`src/rtl/voice_oscillator_if.sv`:
```
// Bundle of per-voice control inputs and sample outputs between the pitch
// front-end, the oscillator and the downstream mixer/envelope stage.
interface voice_oscillator_if #(
   parameter int OUT_WIDTH = 8
);
   logic                 i_sample_tick;
   logic                 i_delta_valid;
   logic [31:0]          i_phase_delta;
   logic                 i_gate;
   logic [1:0]           i_waveform;
   logic [7:0]           i_duty;
   logic [OUT_WIDTH-1:0] o_sample;
   logic                 o_sample_valid;
   logic [31:0]          o_phase;
   logic                 o_wrap;

   modport master (
      output i_sample_tick, i_delta_valid, i_phase_delta, i_gate, i_waveform, i_duty,
      input  o_sample, o_sample_valid, o_phase, o_wrap
   );

   modport slave (
      input  i_sample_tick, i_delta_valid, i_phase_delta, i_gate, i_waveform, i_duty,
      output o_sample, o_sample_valid, o_phase, o_wrap
   );
endinterface

```
`src/rtl/voice_oscillator.sv`:
```
// Phase-accumulator voice oscillator: saw, variable-duty square, triangle and
// LFSR noise, with gate-edge phase retrigger and mute while the gate is low.
module voice_oscillator #(
   parameter int OUT_WIDTH = 8
) (
   input  logic              i_clk,
   input  logic              i_rst,
   voice_oscillator_if.slave bus
);

   function automatic logic [14:0] lfsr_step(input logic [14:0] s);
      lfsr_step = {s[13:0], s[14] ^ s[13]};
   endfunction

   logic [31:0]          r_delta;
   logic [31:0]          r_phase;
   logic                 r_gate_q;
   logic [14:0]          r_lfsr;
   logic                 r_vld_p1;
   logic                 r_carry_p1;
   logic                 r_vld_p2;
   logic                 r_wrap_p2;
   logic [OUT_WIDTH-1:0] r_sample_p2;

   logic [31:0]          w_d;
   logic [32:0]          w_sum;
   logic                 w_rise;
   logic [OUT_WIDTH-1:0] w_wave;

   // A delta presented alongside a tick takes effect for that very tick.
   assign w_d    = bus.i_delta_valid ? bus.i_phase_delta : r_delta;
   assign w_sum  = {1'b0, r_phase} + {1'b0, w_d};
   assign w_rise = bus.i_gate & ~r_gate_q;

   always_comb begin
      w_wave = '0;
      case (bus.i_waveform)
         2'd0:    w_wave = r_phase[31 -: OUT_WIDTH];
         2'd1:    w_wave = (r_phase[31:24] < bus.i_duty) ? '1 : '0;
         2'd2:    w_wave = r_phase[31] ? ~r_phase[30 -: OUT_WIDTH] : r_phase[30 -: OUT_WIDTH];
         default: w_wave = r_lfsr[OUT_WIDTH-1:0];
      endcase
   end

   always_ff @(posedge i_clk) begin
      if (!i_rst) begin
         r_delta     <= '0;
         r_phase     <= '0;
         r_gate_q    <= 1'b0;
         r_lfsr      <= 15'h0001;
         r_vld_p1    <= 1'b0;
         r_carry_p1  <= 1'b0;
         r_vld_p2    <= 1'b0;
         r_wrap_p2   <= 1'b0;
         r_sample_p2 <= '0;
      end else begin
         // ---- stage 1: accumulate / retrigger ----
         r_gate_q <= bus.i_gate;
         r_vld_p1 <= bus.i_sample_tick;
         if (bus.i_delta_valid) begin
            r_delta <= bus.i_phase_delta;
         end
         if (bus.i_sample_tick) begin
            if (w_rise) begin
               r_phase    <= w_d;
               r_carry_p1 <= 1'b0;
            end else begin
               r_phase    <= w_sum[31:0];
               r_carry_p1 <= w_sum[32];
               // Noise rate follows pitch: one LFSR step per accumulator wrap.
               if (w_sum[32]) begin
                  r_lfsr <= lfsr_step(r_lfsr);
               end
            end
         end else if (w_rise) begin
            r_phase <= '0;
         end

         // ---- stage 2: waveform shaping and mute ----
         r_vld_p2  <= r_vld_p1;
         r_wrap_p2 <= r_vld_p1 & r_carry_p1;
         if (r_vld_p1) begin
            r_sample_p2 <= r_gate_q ? w_wave : '0;
         end
      end
   end

   assign bus.o_sample       = r_sample_p2;
   assign bus.o_sample_valid = r_vld_p2;
   assign bus.o_phase        = r_phase;
   assign bus.o_wrap         = r_wrap_p2;

endmodule

```
`src/flat_wrapper.sv`:
```
// flat-port wrapper written by rule: the top's interface ports become plain ports
module voice_oscillator_flat 
#(
   parameter int OUT_WIDTH = 8
)
  (i_clk, i_rst, bus_i_sample_tick, bus_i_delta_valid, bus_i_phase_delta, bus_i_gate, bus_i_waveform, bus_i_duty, bus_o_sample, bus_o_sample_valid, bus_o_phase, bus_o_wrap);
  voice_oscillator_if #(.OUT_WIDTH(OUT_WIDTH)) bus_i ();
  input  logic i_clk;
  input  logic i_rst;
  input wire logic [$bits(bus_i.i_sample_tick)-1:0] bus_i_sample_tick;
  input wire logic [$bits(bus_i.i_delta_valid)-1:0] bus_i_delta_valid;
  input wire logic [$bits(bus_i.i_phase_delta)-1:0] bus_i_phase_delta;
  input wire logic [$bits(bus_i.i_gate)-1:0] bus_i_gate;
  input wire logic [$bits(bus_i.i_waveform)-1:0] bus_i_waveform;
  input wire logic [$bits(bus_i.i_duty)-1:0] bus_i_duty;
  output wire logic [$bits(bus_i.o_sample)-1:0] bus_o_sample;
  output wire logic [$bits(bus_i.o_sample_valid)-1:0] bus_o_sample_valid;
  output wire logic [$bits(bus_i.o_phase)-1:0] bus_o_phase;
  output wire logic [$bits(bus_i.o_wrap)-1:0] bus_o_wrap;
  assign bus_i.i_sample_tick = bus_i_sample_tick;
  assign bus_i.i_delta_valid = bus_i_delta_valid;
  assign bus_i.i_phase_delta = bus_i_phase_delta;
  assign bus_i.i_gate = bus_i_gate;
  assign bus_i.i_waveform = bus_i_waveform;
  assign bus_i.i_duty = bus_i_duty;
  assign bus_o_sample = bus_i.o_sample;
  assign bus_o_sample_valid = bus_i.o_sample_valid;
  assign bus_o_phase = bus_i.o_phase;
  assign bus_o_wrap = bus_i.o_wrap;
  voice_oscillator #(.OUT_WIDTH(OUT_WIDTH)) u_core (.i_clk(i_clk), .i_rst(i_rst), .bus(bus_i));
endmodule
```
`config.mk`:
```
export PLATFORM = asap7
export DESIGN_NAME = voice_oscillator_flat
export DESIGN_NICKNAME = d
export VERILOG_FILES = /design/src/rtl/voice_oscillator_if.sv /design/src/rtl/voice_oscillator.sv /design/src/flat_wrapper.sv
export SDC_FILE = /design/constraint.sdc
export NUM_CORES = 1
export LEC_CHECK = 0
export ABC_AREA = 0
export BUFFER_PORTS_ARGS = -buffer_cell BUFx3_ASAP7_75t_R
export CORE_ASPECT_RATIO = 1.4
export CORE_UTILIZATION = 54
export CORNER = TC
export CTS_CLUSTER_SIZE = 24
export DETAILED_ROUTE_END_ITERATION = 10
export PLACE_DENSITY = 0.81
export SETUP_SLACK_MARGIN = 20.0
export SYNTH_ARGS = -nofsm -noshare
export SYNTH_HDL_FRONTEND = slang
export SYNTH_SLANG_ARGS = --single-unit
export TNS_END_PERCENT = 30
```
`constraint.sdc`:
```
# times in ps, capacitances in fF
create_clock -name i_clk -period 535 [get_ports i_clk]
set_clock_uncertainty 10 [all_clocks]
set_input_delay 53.5 -clock i_clk [delete_from_list [all_inputs] [get_ports i_clk]]
set_output_delay 53.5 -clock i_clk [all_outputs]
set_load 1 [all_outputs]
```
* Word level (Yosys, flattened, before mapping)
Index checks and enable logic that the tools add are counted.
** Operators by class
- Add/sub/neg operators :: 1
- Order comparisons :: 1
- Eq/ne operators :: 2
- Muxes and demuxes :: 9
- Bitwise operators :: 6
- Reductions and logical operators :: 3
** Operators with widths (count)
- 32-bit 2-to-1 mux :: 4
- 32-bit by 32-bit adder with 33-bit output :: 1
- 8-bit 2-to-1 mux :: 3
- 8-bit one-hot mux with 3 select lines :: 1
- 8-bit < comparator :: 1
- 8-bit inverter :: 1
- 3-bit AND reduction :: 1
- 1-bit bitwise AND :: 2
- 2-bit by 1-bit equality test with 1-bit output (second input constant) :: 1
- 2-bit equality test (second input constant) :: 1
- 2-bit zero test :: 1
- 1-bit inverter :: 2
- 2-bit nonzero test :: 1
- 1-bit 2-to-1 mux :: 1
- 1-bit XOR :: 1
** Storage, ports and cells
- Register bits :: 92
- Input bits :: 47
- Word-level logic and storage cells :: 31

* Longest topological paths before layout
Gate-level depths: netlist (run 1).
- Depth after elaboration :: 4
- Gate-level depth with buffers :: 18
- Depth with buffers taken out :: 13

* Worst setup path before layout (run 1)
No wires, ideal clock.
- Kind :: input to register
- From :: in bus_i_delta_valid
- To :: reg u_core.r_phase[30] (netlist: u_core.bus.o_phase[30])
- Arrival time :: 512.8 ps
- Slack :: -7.8 ps
- Stages on the path :: 17
- Cells stage by stage :: BUFx3 -> BUFx4f -> OA21x2 -> BUFx3 -> FAx1 -> INVx1 -> AO21x1 -> AO221x1 -> AO22x2 -> OA211x2 -> BUFx6f -> OA211x2 -> BUFx3 -> OA31x2 -> OA21x2 -> XOR2x2 -> AO21x1
** Between the ends
- Cells in the longest elaborated chain, start to end :: 4
** Ends and longest elaborated chain
- from (decl) :: line flat_wrapper.sv:11 : input wire logic [$bits(bus_i.i_delta_valid)-1:0] bus_i_delta_valid;
- 32-bit 2-to-1 mux *
- 32-bit by 32-bit adder with 33-bit output :: line voice_oscillator.sv:32 : assign w_sum = {1'b0, r_phase} + {1'b0, w_d};
- 32-bit 2-to-1 mux * :: line voice_oscillator.sv:64 : if (w_rise) begin
- 32-bit 2-to-1 mux * :: line voice_oscillator.sv:63 : if (bus.i_sample_tick) begin
- to (signal assigned) :: line voice_oscillator.sv:65 : r_phase <= w_d;
- to (signal assigned) :: line voice_oscillator.sv:68 : r_phase <= w_sum[31:0];
- to (decl) :: line voice_oscillator.sv:16 : logic [31:0] r_phase;
Mark *: on every way between the ends. The rest lies on a longest branch, timed or not.
A chain may end at the register's enable or synchronous reset.

* Worst setup path in the final report (run 1)
- From :: reg u_core.r_delta[0]
- To :: reg u_core.r_carry_p1
** Between the ends
- Cells in the longest elaborated chain, start to end :: 3
** Ends and longest elaborated chain
- from (decl) :: line voice_oscillator.sv:15 : logic [31:0] r_delta;
- from (signal assigned) :: line voice_oscillator.sv:61 : r_delta <= bus.i_phase_delta;
- 32-bit 2-to-1 mux
- 32-bit by 32-bit adder with 33-bit output :: line voice_oscillator.sv:32
- 1-bit 2-to-1 mux :: line voice_oscillator.sv:64
- to (signal assigned) :: line voice_oscillator.sv:69 : r_carry_p1 <= w_sum[32];
- to (decl) :: line voice_oscillator.sv:20 : logic r_carry_p1;
Every way passes these cells.

==> out/metrics.cfg, run 1 <==
[route]
drt_first_iter_violations=174
ant_nets=0
num_vias=8284
vias_per_cell=7.728
drt_drc_violations_left=0
wirelength_um=2283
wl_per_cell_um=2.130
firstDrtPassIters=4

[synthesis]
synth_fa_ha_area_frac=0.05044
yosysMostFrequentCell=DFFHQNx1
syn_avg_cell_area_um2=0.1183
synthXorXnorAreaFrac=0.07145
synth_comb_area_leader=simple AND/OR/NAND/NOR gates
synthDistinctLibCells=39
ys_ff_latch=92
synth_area_leaders=DFFHQNx1 (25%), NAND2x1 (7.0%), AND2x2 (6.1%)
synth.net_count=940
syn_inst=892
synth_compound_area_frac=0.2720
yosys.area.top_type=DFFHQNx1
syn_area_um2=105.5
yosys_warnings=1
yosysSeqAreaShare=0.2543
synth_top_area_share=0.2543
synthSimpleGateAreaFrac=0.2763
synth_commonest_cells=DFFHQNx1 (92), NAND2x1 (84), INVx1 (83)
ys_dominant_reg_cell=DFFHQNx1
async_reset_ff_frac=0

[power]
p_total_w=0.0005630
leakagePower_nw=108.9
pwr_density_cell_nw_per_um2=4851
vdd_ir_drop_max_mv=1.697

[floorplan]
coreArea_um2=190.7
ioPinCount=89
die_x_um=13.81
fp-row-count=60
initial_utilization=0.5532
die_height_um=18.54
die_area_um2=256.1

[critical_path]
cp_max_fo=30
startpoint_type=register
critPathCaptureType=register
arrival_ps=550
critPathKind=register to register
cp_data_required_time_ps=583

[clocking]
clock_path_buffers=2
clock-sinks=92
postCtsSetupRepairBufs=0
cts-root-buf=BUFx4
cts_made_buffers=9
clock_latency_ps=71
htree_levels=3
cts_tree=built
clk_pin_slew_ps=35

[finish]
area_growth_pct=10.01
nFillCells=1071
n_antenna_cell=0
drive_gt1_frac=0.4464
final_util=0.6086
nNetsFinal=995

[global_routing]
grt_max_degree=66
gr-total-overflow=0
grt.total_usage=0.1081
grt_pass1_wl_um=3645
first_global_vias=7433

[placed_design]
portBuffers=88
hpwlAfterDp_um=1698
place.gp.congestion=0.5944

[run]
max_cap_viol_count=0

[timing]
slew_headroom=0.5119
finalMaxSlewViolations=0
finalCritPeriodShare=0.9373
tightest_slew_ps=156.2
setup_viol=0
fmaxAchievable_mhz=1994
min_period_ps=501.4
hold_viol=0
rsz0062_at_grt=no
setup_tns_ps=0

[hold_path]
hp-class=input pin to register

[status]
status=finished clean

state kept, by name, summed over array words and instances (netlist names):
register and cells:
u_core.bus.o_phase 32, u_core.r_delta 32, u_core.r_lfsr 15, u_core.bus.o_sample 8, u_core.bus.o_sample_valid 1, u_core.bus.o_wrap 1, u_core.r_carry_p1 1, u_core.r_gate_q 1
u_core.r_vld_p1 1
cell families after synthesis:
kind of cell               count (synthesis)
AOI/OAI and AO/OA                        259
buffers and inverters                    136
DFF                                       92
adders and majority gates                 40
xor gates and xnor gates                  47
and+or+nand+nor                          318
path summary, 6_finish.rpt:
check,from,to,slack (ps),cells after the start
min,bus_i_delta_valid,u_core.r_delta[0],2,3
max,u_core.r_delta[0],u_core.r_carry_p1,34,14
min reg2reg,u_core.r_carry_p1,u_core.bus.o_wrap,49,2
max reg2reg,u_core.r_delta[0],u_core.r_carry_p1,34,14
per-layer routing:
metal  up-vias  wire, um  track usage
M1        3226         -            -
M2        4537       814       0.2257
M3         440      1223       0.2420
M4          81       157      0.01940
M5           0        87      0.03420
M6           0         0            0
M7           -         0            0
final cells by class:
class / count / area (um2) / area share
Clock buffer: 10 / 1.356 / 0.01168
Clock inverter: 6 / 1.414 / 0.01219
Inverter: 83 / 3.630 / 0.03128
Multi-Input combinational cell: 664 / 70.70 / 0.6092
Sequential cell: 92 / 26.83 / 0.2312
Tap cell: 120 / 3.499 / 0.03015
Timing Repair Buffer: 97 / 8.631 / 0.07437
stage by stage:
stage / hold slack [ps] / instances / setup WS, ps / cell area (um2)
2_1_floorplan: 48.51 / 892 / 8.124 / 106.0
3_3_place_gp: 51.01 / 1054 / 8.761 / 113.1
3_5_place_dp: 50.65 / 1054 / 6.328 / 113.1
4_1_cts: 0.9837 / 1072 / 34.92 / 116.0
5_1_grt: 0.2966 / 1072 / 20.07 / 116.1
6_report: 2.433 / 1072 / 33.57 / 116.1
where the power goes:
part           total [W]  switching, W  internal [W]
combinational   0.000184     0.0000911     0.0000928
clock           0.000148     0.0000889     0.0000593
sequential      0.000231     0.0000137      0.000217
total           0.000563      0.000194      0.000369
what timing repair did:
action | CTS | global route
hold buffers | 2 | 0
endpoints found under the hold margin | 2 | 0
resized for setup | 0 | 1
endpoints found under the setup margin | 0 | 8
critical path, stage by stage (launching register included):
cell and delay (ps):
DFFHQNx1 54, OR2x2 29, AO21x2 31, FAx1 35, INVx1 23, AND3x1 22
AO221x1 36, AO22x2 33, OA211x2 46, OA211x2 39, OA21x2 32, OAI21x1 18
BUFx10 33, AO21x1 21, AND2x2 19
cell usage in the layout (no fill, tap or decap), drive strengths merged, types with 17 or more instances in the layout:
cell	count
OAI21	30
BUF	107
NOR2	27
MAJ	39
INV	86
NAND2	87
OR3	36
OR4	17
DFFHQN	92
OA211	43
AND3	22
AO32	21
XNOR2	34
OA21	61
OR2	31
AND2	73
AO21	66
No activity file was read; power rests on OpenSTA's default activity.
==> run 2: changes to the inputs <==
- ABC_AREA: 0 -> 1
- CORE_UTILIZATION: 54 -> 55
==> run 2 against run 1 <==
  * Total power down 1.5%
  * Utilization down 0.074 points
  * Synthesized area up 14%
  * Combinational power up 9.8%
  * Sequential share of layout area down 2.6 points
  * Global-route usage down 0.091 points
  * Register-to-register slack better by 87 ps
  * Sequential power down 3%
  * Clock power down 14%
  * Critical path type is now input pin to register
  * Critical endpoint is now u_core.r_lfsr[14]
  * Highest routed layer unchanged
==> out/metrics.cfg, run 2 <==
[critical_path]
startpoint_type=input pin
cp_max_fo=22
critPathCaptureType=register
r2r_start=u_core.r_delta[1]
arrival_ps=469
r2r_cells=13
reg2reg_to=u_core.r_lfsr[14]
critPathKind=input pin to register
ff2ff_setup_slack_ps=121
cp_data_required_time_ps=580

[route]
dr_wl_m4_um=168
wl_per_cell_um=1.898
vias_per_cell=6.778
wirelength_um=2449
drt_first_iter_violations=102
dr_wl_m3_um=1374
drt_drc_violations_left=0
firstDrtPassIters=4
wl_m2_um=830
num_vias=8744
ant_nets=0

[timing]
finalMaxSlewViolations=0
layout_setup_ws_ps=111.1
rsz0062_at_grt=no
setup_tns_ps=0
finalCritPeriodShare=0.7923
hold_viol=0
min_period_ps=423.9
slew_headroom=0.3490
tightest_slew_ps=208.3
fmaxAchievable_mhz=2359
setup_viol=0

[placed_design]
dpl_cell_area_um2=128.9
placed_cells=1272
place.gp.congestion=0.5908
pre_cts_slack_ps=37.89
hpwlAfterDp_um=1987
portBuffers=88

[floorplan]
die_area_um2=282.9
initial_utilization=0.5585
die_height_um=19.50
fp-row-count=64
ioPinCount=89
die_x_um=14.50
coreArea_um2=215.6

[finish]
final_cells=1290
layout_common_cells=INVx1 (182), NOR2x1 (151), NAND2x1 (141), AOI21x1 (141), OAI21x1 (112)
drive_gt1_frac=0.2194
area_growth_pct=8.829
mostFrequentLayoutCell=INVx1
nNetsFinal=1205
design_area_um2=131.0
n_antenna_cell=0

[power]
leakagePower_nw=108.8
vdd_ir_drop_max_mv=1.846
pwr_density_cell_nw_per_um2=4233

[clocking]
cts-root-buf=BUFx4
htree_levels=3
clock_path_buffers=2
cts_made_buffers=9
clock-sinks=92
hold_buffers=2
cts_tree=built
clk_pin_slew_ps=31
postCtsSetupRepairBufs=0
ctsResizeCount=0
clock_latency_ps=70

[global_routing]
gr-total-overflow=0
first_global_vias=8291
grt.total_usage=0.1072
grt_max_degree=33
grt_pass1_wl_um=3921

[synthesis]
synth_fa_ha_area_frac=0.003875
yosysMostFrequentCell=INVx1
ys_ff_latch=92
synthDistinctLibCells=35
ys_dominant_reg_cell=DFFHQNx1
syn_area_um2=120.4
yosys_warnings=1
synth_commonest_cells=INVx1 (183), NOR2x1 (151), AOI21x1 (141), NAND2x1 (141), OAI21x1 (112)
synthSimpleGateAreaFrac=0.3056
async_reset_ff_frac=0
synth_comb_area_leader=compound AO/OA/AOI/OAI gates
yosysSeqAreaShare=0.2228
syn_inst=1085
synth_area_leaders=DFFHQNx1 (22%), AOI21x1 (14%), NOR2x1 (11%)
syn_avg_cell_area_um2=0.1110
yosys.area.top_type=DFFHQNx1
synthXorXnorAreaFrac=0.04130
synth_top_area_share=0.2228
synth_compound_area_frac=0.3242
synth.net_count=1133

[hold_path]
hp-class=input pin to register
min_from=bus_i_phase_delta[12]
holdPathStages=4
holdPathEnd=u_core.r_delta[12]

[run]
max_cap_viol_count=0

[status]
status=finished clean

==> run 2: cell types whose count changed after synthesis, moves of 20 or more <==
cell,change
AO21x1,-36
AND2x2,-34
OA211x2,-41
INVx1,+100
NOR2x1,+124
OR3x1,-35
OR2x2,-20
OAI21x1,+82
OA21x2,-34
AOI21x1,+132
MAJx2,-37
NAND2x1,+57
XNOR2x2,-32
==> run 2: cell families after synthesis <==
group                    count (synthesis)
XOR/XNOR                                31
AND/OR/NAND/NOR                        391
AO/OA/AOI/OAI                          341
adder cells (fa/ha/maj)                  3
flip-flops                              92
buffers and inverters                  227
==> run 2: cell type report <==
class | instances | area (um2)
well taps | 128 | 3.732
clock buffers | 10 | 1.123
flip-flops and latches | 92 | 26.83
repair buffers | 100 | 8.835
clock inverters | 6 | 0.8748
inverters | 188 | 8.369
fillers | 1225 | 84.53
multi-input cells | 766 | 81.25
==> run 2: report_power, final <==
part	internal, W	leakage, nW	switching [W]
clock	0.0000462	2.22	0.0000820
combinational	0.0000778	86.0	0.000124
sequential	0.000215	20.5	0.00000979
==> run 2: worst max path at each step <==
| stage | startpoint | to | cells after the start |
|---|---|---|---|
| 6_report | bus_i_delta_valid | u_core.r_lfsr[14] | 16 |
| 5_1_grt | bus_i_delta_valid | u_core.r_lfsr[14] | 16 |
| 4_1_cts | bus_i_delta_valid | u_core.r_lfsr[14] | 16 |
| 3_5_place_dp | bus_i_delta_valid | u_core.r_lfsr[14] | 16 |
| 3_3_place_gp | bus_i_delta_valid | u_core.r_lfsr[14] | 16 |
| 2_1_floorplan | bus_i_delta_valid | u_core.r_lfsr[0] | 17 |
==> run 2: layer usage <==
| metal | share of wire | global-route usage | vias up |
|---|---|---|---|
| M4 | 0.069 | 0.01864 | 64 |
| M5 | 0.031 | 0.03062 | 0 |
| M7 | 0 | 0 | - |
| M2 | 0.34 | 0.2139 | 4729 |
| M3 | 0.56 | 0.2495 | 359 |
| M1 | - | - | 3592 |
| M6 | 0 | 0 | 0 |
==> run 2: stage by stage <==
| stage | hold WS [ps] | total power [W] | util |
|---|---|---|---|
| finish | 8.262 | 0.0005546 | 0.6078 |
| global route | 3.853 | 0.0005716 | 0.6078 |
| CTS | 4.999 | 0.0005555 | 0.6078 |
| detailed placement | 55.56 | 0.0004345 | 0.5979 |
| global placement | 55.40 | 0.0004332 | 0.5979 |
| floorplan | 50.54 | 0.0004023 | - |
==> run 2: critical path, cell delays in order <==
cell     delay [ps]
BUFx3            31
BUFx3            48
NAND2x1          39
INVx2            19
NOR3x1           21
NOR2x1           29
NAND2x1          23
NOR2x1           20
INVx1            15
OAI21x1          17
INVx1            15
NAND2x1          12
AOI21x1          21
NOR2x2           42
AND2x2           37
NOR2x1           11
==> run 3: changes to the inputs <==
- clock period: 535 -> 370 ps (I/O delays scaled with it)
==> run 3 against run 2 <==
  * Combinational power increased by 93%
  * First-iteration DRC count up 46%
  * Non-clock buffer count up 264
  * Via count grew 14%
  * Clock power is 71% higher
  * Final cell count is 20% higher
  * Largest cell class unchanged
==> out/metrics.cfg, run 3 (synthesized netlist as in run 2, its figures left out) <==
[floorplan]
coreArea_um2=215.6
die_area_um2=282.9
ioPinCount=89
die_height_um=19.50
fp-row-count=64
die_x_um=14.50
initial_utilization=0.5585

[timing]
finalMaxSlewViolations=0
tightest_slew_ps=151.7
holdWs_ps=5.247
hold_viol=0
setup_viol=0
finalCritPeriodShare=0.9772
rsz0062_at_grt=yes
slew_headroom=0.5260
layout_setup_ws_ps=8.428
min_period_ps=361.6
fmaxAchievable_mhz=2766

[power]
pwr_density_cell_nw_per_um2=5892
leakagePower_nw=152.9
vdd_ir_drop_max_mv=2.189
p_total_w=0.0009313

[route]
num_vias=10010
firstDrtPassIters=4
dr_wl_m3_um=1647
ant_nets=0
drt_drc_violations_left=0
wirelength_um=2834
drt_first_iter_violations=149
wl_per_cell_um=1.824
vias_per_cell=6.441
wl_m2_um=875
dr_wl_m4_um=234

[critical_path]
arrival_ps=407
critPathCaptureType=register
cpPeakStageDelay_ps=58
cp_max_fo=4
critPathKind=register to register
startpoint_type=register
critPathSlowestCell=DFFHQNx1
worstPathCellList=OAI21x1, NAND2x1, FAx1, INVx1, NOR3x1, OAI21x1, BUFx3, OAI21x1, AOI21x1, XOR2x2, AO21x1, AOI21x1
cp_data_required_time_ps=415
crit_top_cell=OAI21x1

[finish]
n_antenna_cell=0
final_util=0.7334
layout_common_cells=BUFx3 (331), INVx1 (165), NOR2x1 (143), AOI21x1 (141), NAND2x1 (122)
register_area_um2=26.83
mostFrequentLayoutCell=BUFx3
nNetsFinal=1469
design_area_um2=158.1
multi_input_area_um2=82.89
drive_gt1_frac=0.3948
area_growth_pct=31.31
nFillCells=1031

[clocking]
clock-sinks=92
cts-root-buf=BUFx4
cts_tree=built
cts_made_buffers=9
htree_levels=3
clk_pin_slew_ps=33
clock_latency_ps=71
clock_path_buffers=2

[global_routing]
gr-total-overflow=0
grt_max_degree=42
first_global_vias=9802
grt.total_usage=0.1226
grt_pass1_wl_um=4485

[placed_design]
pre_cts_slack_ps=-48.08
hpwlAfterDp_um=2248
place.gp.congestion=0.5996
dpl_cell_area_um2=151.2
portBuffers=88

[hold_path]
hp-class=input pin to register

[run]
max_cap_viol_count=0

[status]
status=finished clean

[run 3: cell types whose count changed in the layout (fill, tap and decap cells not counted), sizes merged]
cell	before	now
BUF	110	375
INV	193	188
CKINVDC	1	5
[run 3: worst max-delay path, delay by kind of cell, from the launching register on]
family	cells	cell delay (ps)
adder cells (fa/ha/maj)	1	25
XOR/XNOR	1	35
AO/OA/AOI/OAI	6	128
AND/OR/NAND/NOR	2	38
flip-flops	1	58
buffers and inverters	2	49
[run 3: cell type report]
cell class | instances | area share
inverter | 188 | 0.05451
tap | 128 | 0.02361
clock buffer | 11 | 0.009869
multi-input combinational | 766 | 0.5244
clock inverter | 5 | 0.01033
sequential | 92 | 0.1697
timing repair buffer | 364 | 0.2076
[run 3: layer usage]
| metal | track usage | up-vias |
|---|---|---|
| M3 | 0.2975 | 507 |
| M5 | 0.02962 | 2 |
| M1 | - | 4120 |
| M6 | 0 | 0 |
| M4 | 0.01962 | 78 |
| M7 | 0 | - |
| M2 | 0.2362 | 5303 |
[run 3: timing repair]
item	in CTS	in global routing
cloned	0	0
pin swaps	15	66
gates resized for setup	13	27
endpoints found under the hold margin	19	0
endpoints found under the setup margin	33	38
setup buffers	10	4
hold buffers	13	0
[run 3: stage by stage]
stage | cells | TNS, ps
after floorplan | 1085 | -1502
after global placement | 1511 | -1163
after detailed placement | 1511 | -1362
after CTS | 1550 | 0
after global routing | 1554 | -0.9946
final | 1554 | 0
[run 3: final timing paths]
kind / from / slack, ps / cells after the start / endpoint
hold / removal: bus_i_phase_delta[0] / 5 / 5 / u_core.bus.o_phase[0]
setup reg to reg: u_core.r_delta[0] / 8 / 12 / u_core.bus.o_phase[14]
hold reg to reg: u_core.bus.o_sample[7] / 55 / 3 / u_core.bus.o_sample[7]
setup / recovery: u_core.r_delta[0] / 8 / 12 / u_core.bus.o_phase[14]
[run 3: where the power goes]
group	switching [W]	internal, W
combinational	0.000208	0.000182
sequential	0.0000118	0.000310
clock	0.000125	0.0000937
